$ cat config.mk
export PLATFORM = asap7
export DESIGN_NAME = key_debounce_3ch
export DESIGN_NICKNAME = d
export VERILOG_FILES = /design/src/rtl/key_debounce_3ch_pkg.sv /design/src/rtl/key_debounce_3ch_ch.sv /design/src/rtl/key_debounce_3ch.sv
export SDC_FILE = /design/constraint.sdc
export NUM_CORES = 1
export LEC_CHECK = 0
export BUFFER_PORTS_ARGS = -buffer_cell BUFx4_ASAP7_75t_R
export CAP_MARGIN = 25
export CORE_MARGIN = 1.2
export CORE_UTILIZATION = 42
export CORNER = BC
export CTS_BUF_LIST = BUFx2_ASAP7_75t_R
export DETAILED_ROUTE_END_ITERATION = 16
export PLACE_DENSITY = 0.65
export SYNTH_ARGS = -nofsm -noshare
export SYNTH_HDL_FRONTEND = slang
export SYNTH_HIERARCHICAL = 1
export SYNTH_MINIMUM_KEEP_SIZE = 0
export SYNTH_SLANG_ARGS = --single-unit
$ cat constraint.sdc
# times in ps, capacitances in fF
create_clock -name sys_clk -period 210 [get_ports sys_clk]
set_input_delay 42 -clock sys_clk [delete_from_list [all_inputs] [get_ports sys_clk]]
set_output_delay 42 -clock sys_clk [all_outputs]
set_load 5 [all_outputs]
$ cat src/rtl/key_debounce_3ch_pkg.sv
// rtl/key_debounce_3ch_pkg.sv - shared constants and FSM encoding for the key debouncer
// Optional feature macro used by the design files: KEY_RELEASE_PULSE_EN
package key_debounce_3ch_pkg;

  localparam int   KEY_NUM    = 3;
  localparam logic KEY_ACTIVE = 1'b0;
  localparam logic KEY_IDLE   = 1'b1;

  // Stable debounced level of one key; encoding equals the active-low key level.
  typedef enum logic {
    STABLE_LO = 1'b0,
    STABLE_HI = 1'b1
  } key_state_e;

  // Terminal count of the debounce window for a clock frequency and hold time.
  function automatic int calc_cnt_max(input int clk_freq, input int debounce_ms);
    return clk_freq / 1000 * debounce_ms - 1;
  endfunction

  // Counter width that holds cnt_max exactly, never below one bit.
  function automatic int calc_cnt_w(input int cnt_max);
    return (cnt_max > 0) ? $clog2(cnt_max + 1) : 1;
  endfunction

endpackage

$ cat src/rtl/key_debounce_3ch_ch.sv
// rtl/key_debounce_3ch_ch.sv - one key channel: 2-flop sync, debounce counter, FSM, strobes
// key_release exists only when KEY_RELEASE_PULSE_EN is defined.
module key_debounce_ch
  import key_debounce_3ch_pkg::*;
#(
  parameter int CNT_MAX = 9
) (
  input  logic sys_clk,
  input  logic sys_rst_n,
  input  logic key_in,
  output logic key_out,
`ifdef KEY_RELEASE_PULSE_EN
  output logic key_release,
`endif
  output logic key_press
);

  localparam int              CNT_W    = calc_cnt_w(CNT_MAX);
  localparam logic [CNT_W-1:0] CNT_LAST = CNT_W'(CNT_MAX);

  logic             s1_q;
  logic             s2_q;
  key_state_e       state_q;
  logic [CNT_W-1:0] cnt_q;
  logic             key_out_q;
  logic             press_q;
`ifdef KEY_RELEASE_PULSE_EN
  logic             release_q;
`endif

  // Two-flop synchroniser; resets to the released level so reset exit looks idle.
  always_ff @(posedge sys_clk or negedge sys_rst_n) begin
    if (!sys_rst_n) begin
      s1_q <= KEY_IDLE;
      s2_q <= KEY_IDLE;
    end else begin
      s1_q <= key_in;
      s2_q <= s1_q;
    end
  end

  // Stable-level FSM: the synchronised input must differ for CNT_MAX+1 cycles in a row to flip.
  always_ff @(posedge sys_clk or negedge sys_rst_n) begin
    if (!sys_rst_n) begin
      state_q   <= STABLE_HI;
      cnt_q     <= '0;
      key_out_q <= KEY_IDLE;
      press_q   <= 1'b0;
`ifdef KEY_RELEASE_PULSE_EN
      release_q <= 1'b0;
`endif
    end else begin
      press_q   <= 1'b0;
`ifdef KEY_RELEASE_PULSE_EN
      release_q <= 1'b0;
`endif
      if (s2_q == logic'(state_q)) begin
        cnt_q <= '0;
      end else if (cnt_q != CNT_LAST) begin
        cnt_q <= cnt_q + 1'b1;
      end else begin
        cnt_q <= '0;
        case (state_q)
          STABLE_HI: begin
            state_q   <= STABLE_LO;
            key_out_q <= KEY_ACTIVE;
            press_q   <= 1'b1;
          end
          default: begin
            state_q   <= STABLE_HI;
            key_out_q <= KEY_IDLE;
`ifdef KEY_RELEASE_PULSE_EN
            release_q <= 1'b1;
`endif
          end
        endcase
      end
    end
  end

  assign key_out   = key_out_q;
  assign key_press = press_q;
`ifdef KEY_RELEASE_PULSE_EN
  assign key_release = release_q;
`endif

endmodule

$ cat src/rtl/key_debounce_3ch.sv
// rtl/key_debounce_3ch.sv - three independent debounced active-low keys with press strobes
// Defining KEY_RELEASE_PULSE_EN adds the key_release strobe port.
module key_debounce_3ch
  import key_debounce_3ch_pkg::*;
#(
  parameter int CLK_FREQ    = 50_000_000,
  parameter int DEBOUNCE_MS = 20
) (
  input  logic               sys_clk,
  input  logic               sys_rst_n,
  input  logic [KEY_NUM-1:0] key_in,
  output logic [KEY_NUM-1:0] key_out,
`ifdef KEY_RELEASE_PULSE_EN
  output logic [KEY_NUM-1:0] key_release,
`endif
  output logic [KEY_NUM-1:0] key_press
);

  localparam int CNT_MAX = calc_cnt_max(CLK_FREQ, DEBOUNCE_MS);

  // One fully independent channel per key; bit 0 is key1.
  for (genvar i = 0; i < KEY_NUM; i++) begin : g_ch
    key_debounce_ch #(
      .CNT_MAX (CNT_MAX)
    ) u_ch (
      .sys_clk     (sys_clk),
      .sys_rst_n   (sys_rst_n),
      .key_in      (key_in[i]),
      .key_out     (key_out[i]),
`ifdef KEY_RELEASE_PULSE_EN
      .key_release (key_release[i]),
`endif
      .key_press   (key_press[i])
    );
  end

endmodule

# Word-level counts from Yosys, hierarchy flattened
# Index checks and enable logic that the tools add are counted.
[word_totals]
in_bits = 5
word_cells = 51
ff_bits = 72
out_inout_bits = 6
[classes]
bitwise = 6
eq_ne = 6
reduce_logical = 3
n_addsub = 3
muxes = 18
[ops]
columns = ["op", "n"]
rows = [
  ["20-bit 2-to-1 mux", 6],
  ["20-bit by 1-bit adder with 20-bit output, second input constant", 3],
  ["20-bit inequality test, second input constant", 3],
  ["1-bit 2-to-1 mux", 12],
  ["1-bit NOT", 6],
  ["2-bit AND reduction", 3],
  ["1-bit equality test", 3],
]

# Depth between registers and ports, before layout
# Gate-level depths: netlist (run 1).
[logic_depth]
word_depth = 3
mapped_depth = 6
mapped_depth_nobuf = 4

# Hierarchy
# Netlist (run 1), hierarchy kept.
[modules_own_cells]
columns = ["mod", "area_each_um2", "cells_each", "instances"]
rows = [
  ["key_debounce_ch", 18.458, 123, 3],
]

# Least setup slack after synthesis (run 1)
# Ideal clock, no wire load.
[synth_path]
kind = "register to register"
startpoint = "register g_ch[0].u_ch.cnt_q[0]"
endpoint = "register g_ch[0].u_ch.cnt_q[14]"
required_ps = 195.1
path_buffers = 2
arrival_time_ps = 183.8
setup_ps = 14.9
path_stages_with_launch = 7
setup_slack_ps = 11.3
cell_sequence = "DFFASRHQNx1 -> OR5x1 -> BUFx6f -> OR3x1 -> BUFx2 -> OAI21x1 -> AND4x2"
[synth_between]
elab_chain_cells = 3
word_cells_on_any_way = 4
classes_between = "1 x add/sub; 1 x eq/ne; 2 x mux"
[synth_lines]
columns = ["item", "line", "text"]
rows = [
  ["start, declared", "key_debounce_3ch_ch.sv:24", "logic [CNT_W-1:0] cnt_q;"],
  ["start signal, assigned", "key_debounce_3ch_ch.sv:60", "cnt_q <= cnt_q + 1'b1;"],
  ["20-bit by 1-bit adder with 20-bit output / 20-bit inequality test (equally long branches)", "key_debounce_3ch_ch.sv:60, key_debounce_3ch_ch.sv:59", ""],
  ["20-bit 2-to-1 mux *", "key_debounce_3ch_ch.sv:59", "end else if (cnt_q != CNT_LAST) begin"],
  ["20-bit 2-to-1 mux *", "key_debounce_3ch_ch.sv:57", "if (s2_q == logic'(state_q)) begin"],
]
# Mark *: on every way between the ends. The rest lies on a longest branch, timed or not.
# A chain may end at the register's enable or synchronous reset.

# Worst setup path in the final report (run 1)
[layout_path]
startpoint = "register g_ch[0].u_ch.cnt_q[3]"
endpoint = "register g_ch[0].u_ch.cnt_q[18]"
# Same word-level chain as after synthesis.

==> impl_table.tex, run 1 <==
\begin{tabular}{lr}
\hline
Metric & Value \\
\hline
\multicolumn{2}{l}{\textbf{Pwr}} \\
Worst IR drop on VDD & 0.00321 V \\
Leakage power of the design & 31.1 nW \\
PD cells & between 9000 and 10,000 mW/mm2 \\
\multicolumn{2}{l}{\textbf{STA}} \\
Crit path time final & 202 ps \\
Maximum clock frequency & 4960 MHz \\
Count of final hold-check violations & 0 \\
Worst slew margin relative to its limit & 0.680 \\
Max Slew Vio Count & 0 \\
Worst-case clock skew & between 4 and 5 ps \\
TNS Setup & 0 ps \\
Setup Viol. Count Final & 0 \\
Period utilization & 0.960 \\
Unrepaired setup endpoints after global routing & no \\
Worst-margin pin slew & 102 ps \\
\multicolumn{2}{l}{\textbf{Clock network}} \\
CTS tree & done \\
Clk Tree Root Cell & BUFx2 \\
Clock slew at reported path FFs & 26 ps \\
Clock network latency to the later pin of the worst-skew pair & $\sim$48 ps \\
Num CTS Buffers & 9 \\
Maximum buffer depth of the clock tree & 2 \\
Number of setup buffers added after CTS & 0 \\
H-Tree Level Count & 3 \\
Total clock sinks & 72 \\
\multicolumn{2}{l}{\textbf{Floorplanning}} \\
\# IOs & 11 \\
Floorplan Core Area & 126 um2 \\
Area of the die & 193 um2 \\
Site row count & around 40 \\
Starting density of the core & 0.439 \\
Horizontal die dimension & roughly 14 um \\
Die height & 13.9 um \\
\multicolumn{2}{l}{\textbf{Route}} \\
Total wire length & about 960 um \\
WL/cell & 1.68 um \\
Detail Route Antenna Nets & 0 \\
M3 layer wire length in the routed design & 481 um \\
Number of optimization iterations in the first detailed-route pass & 3 \\
Number of violations reported at the end of detailed-routing iteration 0 & 84 \\
Sum of M4 wire segment lengths after detailed routing & about 74 um \\
Wire length on M2 & 385 um \\
Overall via count from detail\_route & 3,755 \\
DRC viols & 0 \\
Post-detailed-route via-to-cell ratio & 6.59 \\
\multicolumn{2}{l}{\textbf{Yosys}} \\
Yosys warning total & 35 \\
Netlist area before placement & 55.4 um2 \\
Number of cells produced by synthesis & 369 \\
Mean post-synth cell area & approximately 0.15 um2 \\
Sequential area share after synthesis & 0.493 \\
Number of unique standard cell types used by synthesis & 27 \\
Synthesis-stage register bit count & 72 \\
\multicolumn{2}{l}{\textbf{Min path}} \\
Worst min-delay path class & primary input to asynchronous set/reset pin \\
\multicolumn{2}{l}{\textbf{Global route}} \\
Sum of overflow across all layers after global routing & 0 \\
M3 Usage GRT & 0.130 \\
M4 Use GR & 0.0206 \\
M2 track demand over resource in global routing & 0.147 \\
Largest net degree at the start of global routing & 36 \\
Layer with the highest usage & M2 \\
Overall routing resource usage & 0.0647 \\
First-pass GRT wire length & 1650 um \\
Via count of the first global-routing pass & 3,544 \\
\multicolumn{2}{l}{\textbf{Critical path}} \\
Maximum cell stage delay along the critical path & 51 ps \\
Type of element capturing the critical path & flop \\
Kind of start point of the critical path & flop \\
Ordered cell list for the critical path & OR5x1, BUFx3, NOR3x1, AO31x2, AND4x2 \\
Critical Setup Path Class & flop to flop \\
Critical path required time & 244 ps \\
Endpoint arrival time on the critical path & 236 ps \\
Cell with the biggest individual delay on the critical path & DFFASRHQNx1 \\
Largest fanout of any net on the critical path & 7 \\
\multicolumn{2}{l}{\textbf{Layout}} \\
Net count, final & around 490 \\
Post-synthesis to final-layout area growth & 17.1\% \\
Share of post-route cells with drive strength above 1 & 0.270 \\
Cell area after layout & between 60 and 70 um2 \\
Diodes inserted & 0 \\
\multicolumn{2}{l}{\textbf{Job}} \\
Maximum capacitance violations & 0 \\
\multicolumn{2}{l}{\textbf{Placed design}} \\
Buffers added on ports & 10 \\
Routability congestion estimate from global placement & 0.533 \\
Post-placement cell area & 63.5 um2 \\
Placed wire-length estimate after detailed placement & 709 um \\
\multicolumn{2}{l}{\textbf{Status}} \\
Run status & finished clean \\
\hline
\end{tabular}
## cells in the mapped netlist (all sizes together)
cell type / n / area, um2
AO21: 9 / 0.787
OR5: 6 / 0.700
XNOR2: 6 / 0.962
OA211: 9 / 1.05
DFFASRHQN: 72 / 27.3
AOI21: 6 / 0.700
INV: 54 / 2.36
OR3: 27 / 2.49
AND5: 6 / 0.700
NOR3: 6 / 0.962
BUF: 15 / 1.53
NOR2: 9 / 0.787
OA31: 3 / 0.656
AND3: 30 / 2.62
AND4: 27 / 2.97
NAND2: 24 / 2.10
OAI21: 9 / 1.05
TIEHI: 3 / 0.131
AO31: 3 / 0.700
OR4: 24 / 2.54
AND2: 6 / 0.525
XOR2: 6 / 0.962
OR2: 9 / 0.787
## registers in the layout, summed over array words and instances (netlist names)
signal	count
g_ch.u_ch/cnt_q	60
g_ch.u_ch/key_out	3
g_ch.u_ch/key_press	3
g_ch.u_ch/s1_q	3
g_ch.u_ch/s2_q	3
## routing by layer
metal,up-vias,part of all wire
M3,183,0.50
M1,1449,-
M6,0,0
M7,-,0
M4,16,0.077
M5,0,0.018
M2,2107,0.40
## path summary, 6_finish.rpt
path	start	to	slack, ps	depth (start not counted)
max	g_ch[0].u_ch/cnt_q[3]	g_ch[0].u_ch/cnt_q[18]	8	5
max reg2reg	g_ch[0].u_ch/cnt_q[3]	g_ch[0].u_ch/cnt_q[18]	8	5
min in group sys_clk	key_in[2]	g_ch[2].u_ch/s1_q	6	2
max in group asynchronous	sys_rst_n	g_ch[2].u_ch/cnt_q[2]	151	2
min reg2reg	g_ch[1].u_ch/s1_q	g_ch[1].u_ch/s2_q	32	1
min	sys_rst_n	g_ch[0].u_ch/cnt_q[8]	5	1
## cell type report
class                   count  area, um2
flip-flops and latches     72       27.3
clock inverters             5      0.321
well taps                  82       2.39
fillers                   685       61.3
multi-input cells         225       24.1
tie cells                  72       3.15
clock buffers              11      0.802
repair buffers             49       4.45
inverters                  54       2.36
## per-stage QoR
stage,cells,power [mW],utilization,hold WS [ps],setup WS [ps]
finish,570,0.632,0.514,4.76,8.38
global route,570,0.658,0.514,0.216,2.06
CTS,570,0.637,0.514,3.74,6.42
detailed placement,551,0.383,0.503,31.7,12.9
global placement,551,0.382,0.503,31.3,15.4
floorplan,438,0.358,-,16.2,11.3
## cell usage in the layout (no fill, tap or decap)
cell / instances
INVx4: 1
OR4x1: 18
NOR2x1: 9
BUFx6f: 1
OR3x1: 23
OR3x2: 1
INVx1: 54
AND2x2: 6
BUFx3: 35
AND3x1: 30
TIEHIx1: 72
OA211x2: 9
AO21x1: 9
DFFASRHQNx1: 72
BUFx4: 10
OAI21x1: 9
BUFx2: 14
OR4x2: 6
AND4x1: 12
NAND2x1: 24
OR5x1: 6
NOR3x1: 6
OR3x4: 3
AND4x2: 15
OR2x2: 9
OA31x2: 3
AO31x2: 3
INVx2: 4
AOI21x1: 6
XNOR2x2: 6
XOR2x2: 6
AND5x1: 6
## kinds of logic (layout without fill, tap and decap cells)
group	after synthesis	after routing	share of synthesized area
buf+inv	69	119	0.0703
flops	72	72	0.493
xor+xnor	12	12	0.0348
simple gates	174	174	0.310
compound gates	39	39	0.0893
other cells	3	72	0.00237
## worst max-delay path, delay by kind of cell (launching register included)
| family | cells | cell delay (ps) |
|---|---|---|
| flip-flops | 1 | 51 |
| AO/OA/AOI/OAI | 1 | 19 |
| AND/OR/NAND/NOR | 3 | 93 |
| buffers and inverters | 1 | 23 |
## power by group
group          leakage (nW)  switching (mW)  total, mW  internal (mW)
clock                 0.674           0.180      0.258         0.0781
combinational          23.0          0.0421     0.0654         0.0233
sequential             7.34         0.00466      0.309          0.304
## timing repair
item / CTS / global route
hold endpoints to repair: 3 / 0
gates resized for setup: 0 / 1
setup endpoints to repair: 0 / 2
hold buffers: 3 / 0
(Power assumes the default switching activity.)
==> run 2, diff against run 1 <==
clock period = 240 ps   (was 210 ps; I/O delays follow)
==> run 2 against run 1 <==
Against the previous run:
- critical path depth decreased by 1
- clock power fell by 10%
- fmax shrank 8.9%
- die area unchanged
- sequential cell count stayed put
- routed wire length shrank 1.8%
==> impl_table.tex, run 2 (synthesis gave the netlist of run 1 again) <==
\begin{tabular}{lr}
\hline
Metric & Value \\
\hline
\multicolumn{2}{l}{\textbf{Status}} \\
Run status & finished clean \\
\multicolumn{2}{l}{\textbf{Route}} \\
DRC viols & 0 (unchanged) \\
Number of optimization iterations in the first detailed-route pass & 4 (+1) \\
Total wire length & 940 um (-1.8\%) \\
Detail Route Antenna Nets & 0 (unchanged) \\
WL/cell & 1.72 um (+2.7\%) \\
Number of violations reported at the end of detailed-routing iteration 0 & 84 (unchanged) \\
Post-detailed-route via-to-cell ratio & 6.74 (+2.2\%) \\
Overall via count from detail\_route & 3,671 (-2.2\%) \\
\multicolumn{2}{l}{\textbf{Global route}} \\
Sum of overflow across all layers after global routing & 0 (unchanged) \\
First-pass GRT wire length & 1600 um (-2.7\%) \\
Via count of the first global-routing pass & 3,469 (-2.1\%) \\
Overall routing resource usage & 0.0627 (-0.00196) \\
Largest net degree at the start of global routing & 50 (+39\%) \\
\multicolumn{2}{l}{\textbf{Placed design}} \\
Buffers added on ports & 10 (unchanged) \\
Routability congestion estimate from global placement & 0.532 (-0.15\%) \\
Post-placement cell area & 61.2 um2 (-3.5\%) \\
Cell count after placement & 526 (-4.5\%) \\
Placed wire-length estimate after detailed placement & 673 um (-5.1\%) \\
\multicolumn{2}{l}{\textbf{Floorplanning}} \\
Floorplan Core Area & 126 um2 (unchanged) \\
Site row count & 41 (unchanged) \\
Starting density of the core & 0.439 (unchanged) \\
Horizontal die dimension & 13.9 um (unchanged) \\
Die height & 13.9 um (unchanged) \\
Area of the die & 193 um2 (unchanged) \\
\# IOs & 11 (unchanged) \\
\multicolumn{2}{l}{\textbf{Layout}} \\
Number of filler cells placed in the layout & 656 (-4.2\%) \\
Most used cells in the layout excluding fill and tap cells & DFFASRHQNx1 (72), TIEHIx1 (72), INVx1 (54) \\
Filler-free cell count of the finished design & 545 (-4.4\%) \\
Net count, final & 463 (-5.1\%) \\
Cell area after layout & 62.6 um2 (-3.5\%) \\
Share of post-route cells with drive strength above 1 & 0.229 (-0.0416) \\
Post-synthesis to final-layout area growth & 13.0\% \\
Number of flip-flops in the largest register & 60 (unchanged) \\
Reg with most FFs & g\_ch.u\_ch/cnt\_q \\
Diodes inserted & 0 (unchanged) \\
\multicolumn{2}{l}{\textbf{STA}} \\
Max Slew Vio Count & 0 (unchanged) \\
Unrepaired setup endpoints after global routing & no \\
Worst-margin pin slew & 114 ps (+12.0 ps) \\
TNS Setup & 0 ps (unchanged) \\
Worst slew margin relative to its limit & 0.643 (-0.0375) \\
Maximum clock frequency & 4520 MHz (-8.9\%) \\
Crit path time final & 221 ps (+19.6 ps) \\
Worst-case clock skew & 4.32 ps (-0.519 ps) \\
Period utilization & 0.922 (-0.0383) \\
Setup Viol. Count Final & 0 (unchanged) \\
Count of final hold-check violations & 0 (unchanged) \\
\multicolumn{2}{l}{\textbf{Clock network}} \\
H-Tree Level Count & 3 (unchanged) \\
Number of hold buffers added after CTS & 3 (unchanged) \\
Total clock sinks & 72 (unchanged) \\
Clk Tree Root Cell & BUFx2 \\
Num CTS Buffers & 9 (unchanged) \\
Number of setup buffers added after CTS & 0 (unchanged) \\
CTS tree & done \\
Maximum buffer depth of the clock tree & 2 (unchanged) \\
Post-cts repair resize count & 0 (unchanged) \\
Clock network latency to the later pin of the worst-skew pair & 48 ps (about the same) \\
Clock slew at reported path FFs & 27 ps (about the same) \\
\multicolumn{2}{l}{\textbf{Pwr}} \\
Leakage power of the design & 27.3 nW (-12\%) \\
Worst IR drop on VDD & 0.00239 V (-25\%) \\
PD cells & 8830 mW/mm2 (-9.4\%) \\
\multicolumn{2}{l}{\textbf{Critical path}} \\
Critical Setup Path Class & flop to flop \\
Dominant delay contributor by cell family on the critical path & simple AND/OR/NAND/NOR gates \\
Worst reg-to-reg setup slack & 19 ps (+10 ps) \\
Type of element capturing the critical path & flop \\
Largest fanout of any net on the critical path & 9 (+2) \\
Start of the worst register-to-register path & g\_ch[0].u\_ch/cnt\_q[1] \\
WP buf/inv & 0 (-1) \\
Maximum cell stage delay along the critical path & 58 ps (+7 ps) \\
Endpoint of the most critical register-to-register path & g\_ch[0].u\_ch/cnt\_q[14] \\
Endpoint arrival time on the critical path & 257 ps (+21 ps) \\
Number of cells on the worst reg-to-reg path & 4 (-1) \\
Kind of start point of the critical path & flop \\
Cell with the biggest individual delay on the critical path & DFFASRHQNx1 \\
Critical path required time & 275 ps (+31 ps) \\
Ordered cell list for the critical path & OR5x1, OR3x1, OAI21x1, AND4x2 \\
\multicolumn{2}{l}{\textbf{Min path}} \\
Worst min-delay path class & primary input to asynchronous set/reset pin \\
\multicolumn{2}{l}{\textbf{Job}} \\
Maximum capacitance violations & 0 (unchanged) \\
\hline
\end{tabular}
## run 2: cell count changes in the layout (fill, tap and decap cells not counted)
cell    previous run  this run
BUFx2             14        12
BUFx3             35        11
OR3x2              1         0
BUFx6f             1         0
OR3x1             23        24
INVx3              0         3
INVx2              4         3
## run 2: worst max path at each step
| stage | slack [ps] | cells past startpoint | startpoint | endpoint |
|---|---|---|---|---|
| after floorplan | 41 | 6 | g_ch[0].u_ch/cnt_q[0] | g_ch[0].u_ch/cnt_q[14] |
| after global placement | 29 | 4 | g_ch[0].u_ch/cnt_q[1] | g_ch[0].u_ch/cnt_q[14] |
| after detailed placement | 24 | 4 | g_ch[0].u_ch/cnt_q[1] | g_ch[0].u_ch/cnt_q[14] |
| after CTS | 20 | 4 | g_ch[0].u_ch/cnt_q[1] | g_ch[0].u_ch/cnt_q[14] |
| after global routing | 13 | 4 | g_ch[0].u_ch/cnt_q[1] | g_ch[0].u_ch/cnt_q[14] |
| final | 19 | 4 | g_ch[0].u_ch/cnt_q[1] | g_ch[0].u_ch/cnt_q[14] |
## run 2: per-layer routing
metal / routed length, um / GRT usage
M6: 0 / 0
M4: 50 / 0.0167
M2: 376 / 0.139
M7: 0 / 0
M5: 17 / 0.0196
M3: 495 / 0.131
## run 2: stage by stage
step | util | power (mW) | setup slack [ps] | hold slack (ps)
2_1_floorplan | - | 0.313 | 41.3 | 22.2
3_3_place_gp | 0.485 | 0.329 | 29.2 | 31.3
3_5_place_dp | 0.485 | 0.329 | 24.4 | 31.3
4_1_cts | 0.496 | 0.557 | 20.0 | 10.9
5_1_grt | 0.496 | 0.575 | 12.5 | 7.49
6_report | 0.496 | 0.553 | 18.8 | 8.38
## run 2: area by class of cell
cell class              instances  area, um2  area share
clock inverters                 7      0.481     0.00769
flip-flops and latches         72       27.3       0.436
tie cells                      72       3.15      0.0503
inverters                      54       2.36      0.0377
multi-input cells             225       24.1       0.384
clock buffers                   9      0.656      0.0105
repair buffers                 24       2.20      0.0352
well taps                      82       2.39      0.0382
## run 2: power breakdown
part | switching [mW] | internal, mW
Sequential | 0.00737 | 0.266
Clock | 0.168 | 0.0637
Combinational | 0.0322 | 0.0162
==> run 3, diff against run 2 <==
BUFFER_PORTS_ARGS = default   (was -buffer_cell BUFx4_ASAP7_75t_R)
DONT_BUFFER_PORTS = 1   (was default)
PLACE_DENSITY = 0.64   (was 0.65)
==> run 3 against run 2 <==
Against the previous run:
- via count shrank 0.82%
- worst setup slack lost 6.5 ps
- sequential share of layout area grew 0.63 points
- critical path type unchanged
==> impl_table.tex, run 3 (synthesis gave the netlist of run 1 again) <==
\begin{tabular}{lr}
\hline
Metric & Value \\
\hline
\multicolumn{2}{l}{\textbf{Global route}} \\
Sum of overflow across all layers after global routing & 0 (unchanged) \\
First-pass GRT wire length & 1580 um (-1.1\%) \\
Overall routing resource usage & 0.0615 (-0.00118) \\
Largest net degree at the start of global routing & 73 (+46\%) \\
Via count of the first global-routing pass & 3,452 (-0.49\%) \\
\multicolumn{2}{l}{\textbf{Clock network}} \\
Maximum buffer depth of the clock tree & 2 (unchanged) \\
Num CTS Buffers & 9 (unchanged) \\
Clock network latency to the later pin of the worst-skew pair & 47 ps (about the same) \\
Number of setup buffers added after CTS & 0 (unchanged) \\
Number of hold buffers added after CTS & 7 (+4) \\
Clk Tree Root Cell & BUFx2 \\
Total clock sinks & 72 (unchanged) \\
Clock slew at reported path FFs & 26 ps (about the same) \\
H-Tree Level Count & 3 (unchanged) \\
CTS tree & done \\
\multicolumn{2}{l}{\textbf{Layout}} \\
Cell area after layout & 61.7 um2 (-1.4\%) \\
Net count, final & 455 (-1.7\%) \\
Share of post-route cells with drive strength above 1 & 0.214 (-0.0153) \\
Total area of sequential cells & 27.3 um2 (unchanged) \\
Reg with most FFs & g\_ch.u\_ch/cnt\_q \\
Post-synthesis to final-layout area growth & 11.4\% \\
Area taken by multi-input logic gates & 24.1 um2 (unchanged) \\
Number of flip-flops in the largest register & 60 (unchanged) \\
Diodes inserted & 0 (unchanged) \\
Most used cells in the layout excluding fill and tap cells & DFFASRHQNx1 (72), TIEHIx1 (72), INVx1 (54) \\
Number of filler cells placed in the layout & 650 (-0.91\%) \\
\multicolumn{2}{l}{\textbf{Status}} \\
Run status & finished clean \\
\multicolumn{2}{l}{\textbf{Floorplanning}} \\
\# IOs & 11 (unchanged) \\
Horizontal die dimension & 13.9 um (unchanged) \\
Starting density of the core & 0.439 (unchanged) \\
Floorplan Core Area & 126 um2 (unchanged) \\
Area of the die & 193 um2 (unchanged) \\
Die height & 13.9 um (unchanged) \\
Site row count & 41 (unchanged) \\
\multicolumn{2}{l}{\textbf{Route}} \\
DRC viols & 0 (unchanged) \\
Number of optimization iterations in the first detailed-route pass & 3 (-1) \\
Wire length on M2 & 384 um (+2.1\%) \\
Overall via count from detail\_route & 3,641 (-0.82\%) \\
WL/cell & 1.72 um (-0.48\%) \\
Number of violations reported at the end of detailed-routing iteration 0 & 158 (+88\%) \\
Detail Route Antenna Nets & 0 (unchanged) \\
Sum of M4 wire segment lengths after detailed routing & 55 um (+10\%) \\
M3 layer wire length in the routed design & 459 um (-7.3\%) \\
Total wire length & 920 um (-2.1\%) \\
Post-detailed-route via-to-cell ratio & 6.79 (+0.85\%) \\
\multicolumn{2}{l}{\textbf{Critical path}} \\
Critical path required time & 284 ps (+9 ps) \\
Endpoint arrival time on the critical path & 272 ps (+15 ps) \\
Type of element capturing the critical path & flop \\
Kind of start point of the critical path & flop \\
Largest fanout of any net on the critical path & 9 (unchanged) \\
Critical Setup Path Class & flop to flop \\
\multicolumn{2}{l}{\textbf{STA}} \\
Crit path time final & 228 ps (+6.48 ps) \\
Worst path setup slack after routing & 12.3 ps (-6.48 ps) \\
TNS Setup & 0 ps (unchanged) \\
Maximum clock frequency & 4390 MHz (-2.8\%) \\
Count of final hold-check violations & 0 (unchanged) \\
Max Slew Vio Count & 0 (unchanged) \\
Worst-case clock skew & 3.78 ps (-0.539 ps) \\
Setup Viol. Count Final & 0 (unchanged) \\
Worst slew margin relative to its limit & 0.646 (+0.00383) \\
Unrepaired setup endpoints after global routing & no \\
Period utilization & 0.949 (+0.0270) \\
Worst-margin pin slew & 113 ps (-1.23 ps) \\
\multicolumn{2}{l}{\textbf{Placed design}} \\
Placed wire-length estimate after detailed placement & 642 um (-4.6\%) \\
Post-Place Worst Slack & 16.4 ps (-8.03 ps) \\
Post-placement cell area & 60.0 um2 (-2.0\%) \\
Routability congestion estimate from global placement & 0.525 (-1.3\%) \\
Buffers added on ports & 0 (-10) \\
\multicolumn{2}{l}{\textbf{Pwr}} \\
Worst IR drop on VDD & 0.00256 V (+7.0\%) \\
Leakage power of the design & 26.5 nW (-2.9\%) \\
PD cells & 8760 mW/mm2 (-0.84\%) \\
\multicolumn{2}{l}{\textbf{Job}} \\
Maximum capacitance violations & 0 (unchanged) \\
\multicolumn{2}{l}{\textbf{Min path}} \\
Worst min-delay path class & primary input to asynchronous set/reset pin \\
\hline
\end{tabular}
[run 3: changes by cell type in the layout (fill, tap and decap cells not counted)]
cell and delta:
BUFx4 -10, BUFx2 +4, BUFx3 -2, BUFx8 +1
INVx3 -1, INVx4 -1
[run 3: power by group]
| group | total, mW | internal, mW | switching [mW] |
|---|---|---|---|
| Clock | 0.221 | 0.0637 | 0.157 |
| Combinational | 0.0456 | 0.0146 | 0.0310 |
| Sequential | 0.274 | 0.266 | 0.00795 |
[run 3: metrics by stage]
step                       util  cells  hold slack, ps  total power, mW
after global routing      0.489    536           0.743            0.563
after detailed placement  0.476    514            32.2            0.316
after CTS                 0.489    536           0.721            0.545
final                     0.489    536            3.46            0.540
after floorplan               -    438            22.2            0.313
after global placement    0.476    514            31.6            0.316
[run 3: final timing paths]
kind	end	slack [ps]	cells past startpoint	start
max	g_ch[2].u_ch/cnt_q[19]	12	4	g_ch[2].u_ch/cnt_q[1]
min	g_ch[1].u_ch/cnt_q[17]	3	1	sys_rst_n
max reg2reg	g_ch[2].u_ch/cnt_q[19]	12	4	g_ch[2].u_ch/cnt_q[1]
min reg2reg	g_ch[0].u_ch/s2_q	29	1	g_ch[0].u_ch/s1_q
max in group asynchronous	g_ch[0].u_ch/key_out	172	1	sys_rst_n
min in group sys_clk	g_ch[2].u_ch/s1_q	9	2	key_in[2]
[run 3: layer usage]
layer | vias up | GRT usage | share of wire
M7 | - | 0 | 0
M4 | 17 | 0.0167 | 0.060
M6 | 0 | 0 | 0
M1 | 1382 | - | -
M2 | 2091 | 0.142 | 0.42
M3 | 151 | 0.122 | 0.50
M5 | 0 | 0.0215 | 0.022
[run 3: cell type report]
cell class,instances,share of cell area
sequential,72,0.442
multi-input combinational,225,0.390
tie,72,0.0510
tap,82,0.0388
inverter,54,0.0383
timing repair buffer,16,0.0227
clock buffer,10,0.0118
clock inverter,5,0.00520
[run 3: worst max-delay path, cell delays in order, from the launching register on]
cell and delay (ps):
DFFASRHQNx1 57, OR5x1 56, OR2x2 27, OR4x1 42
OA211x2 40
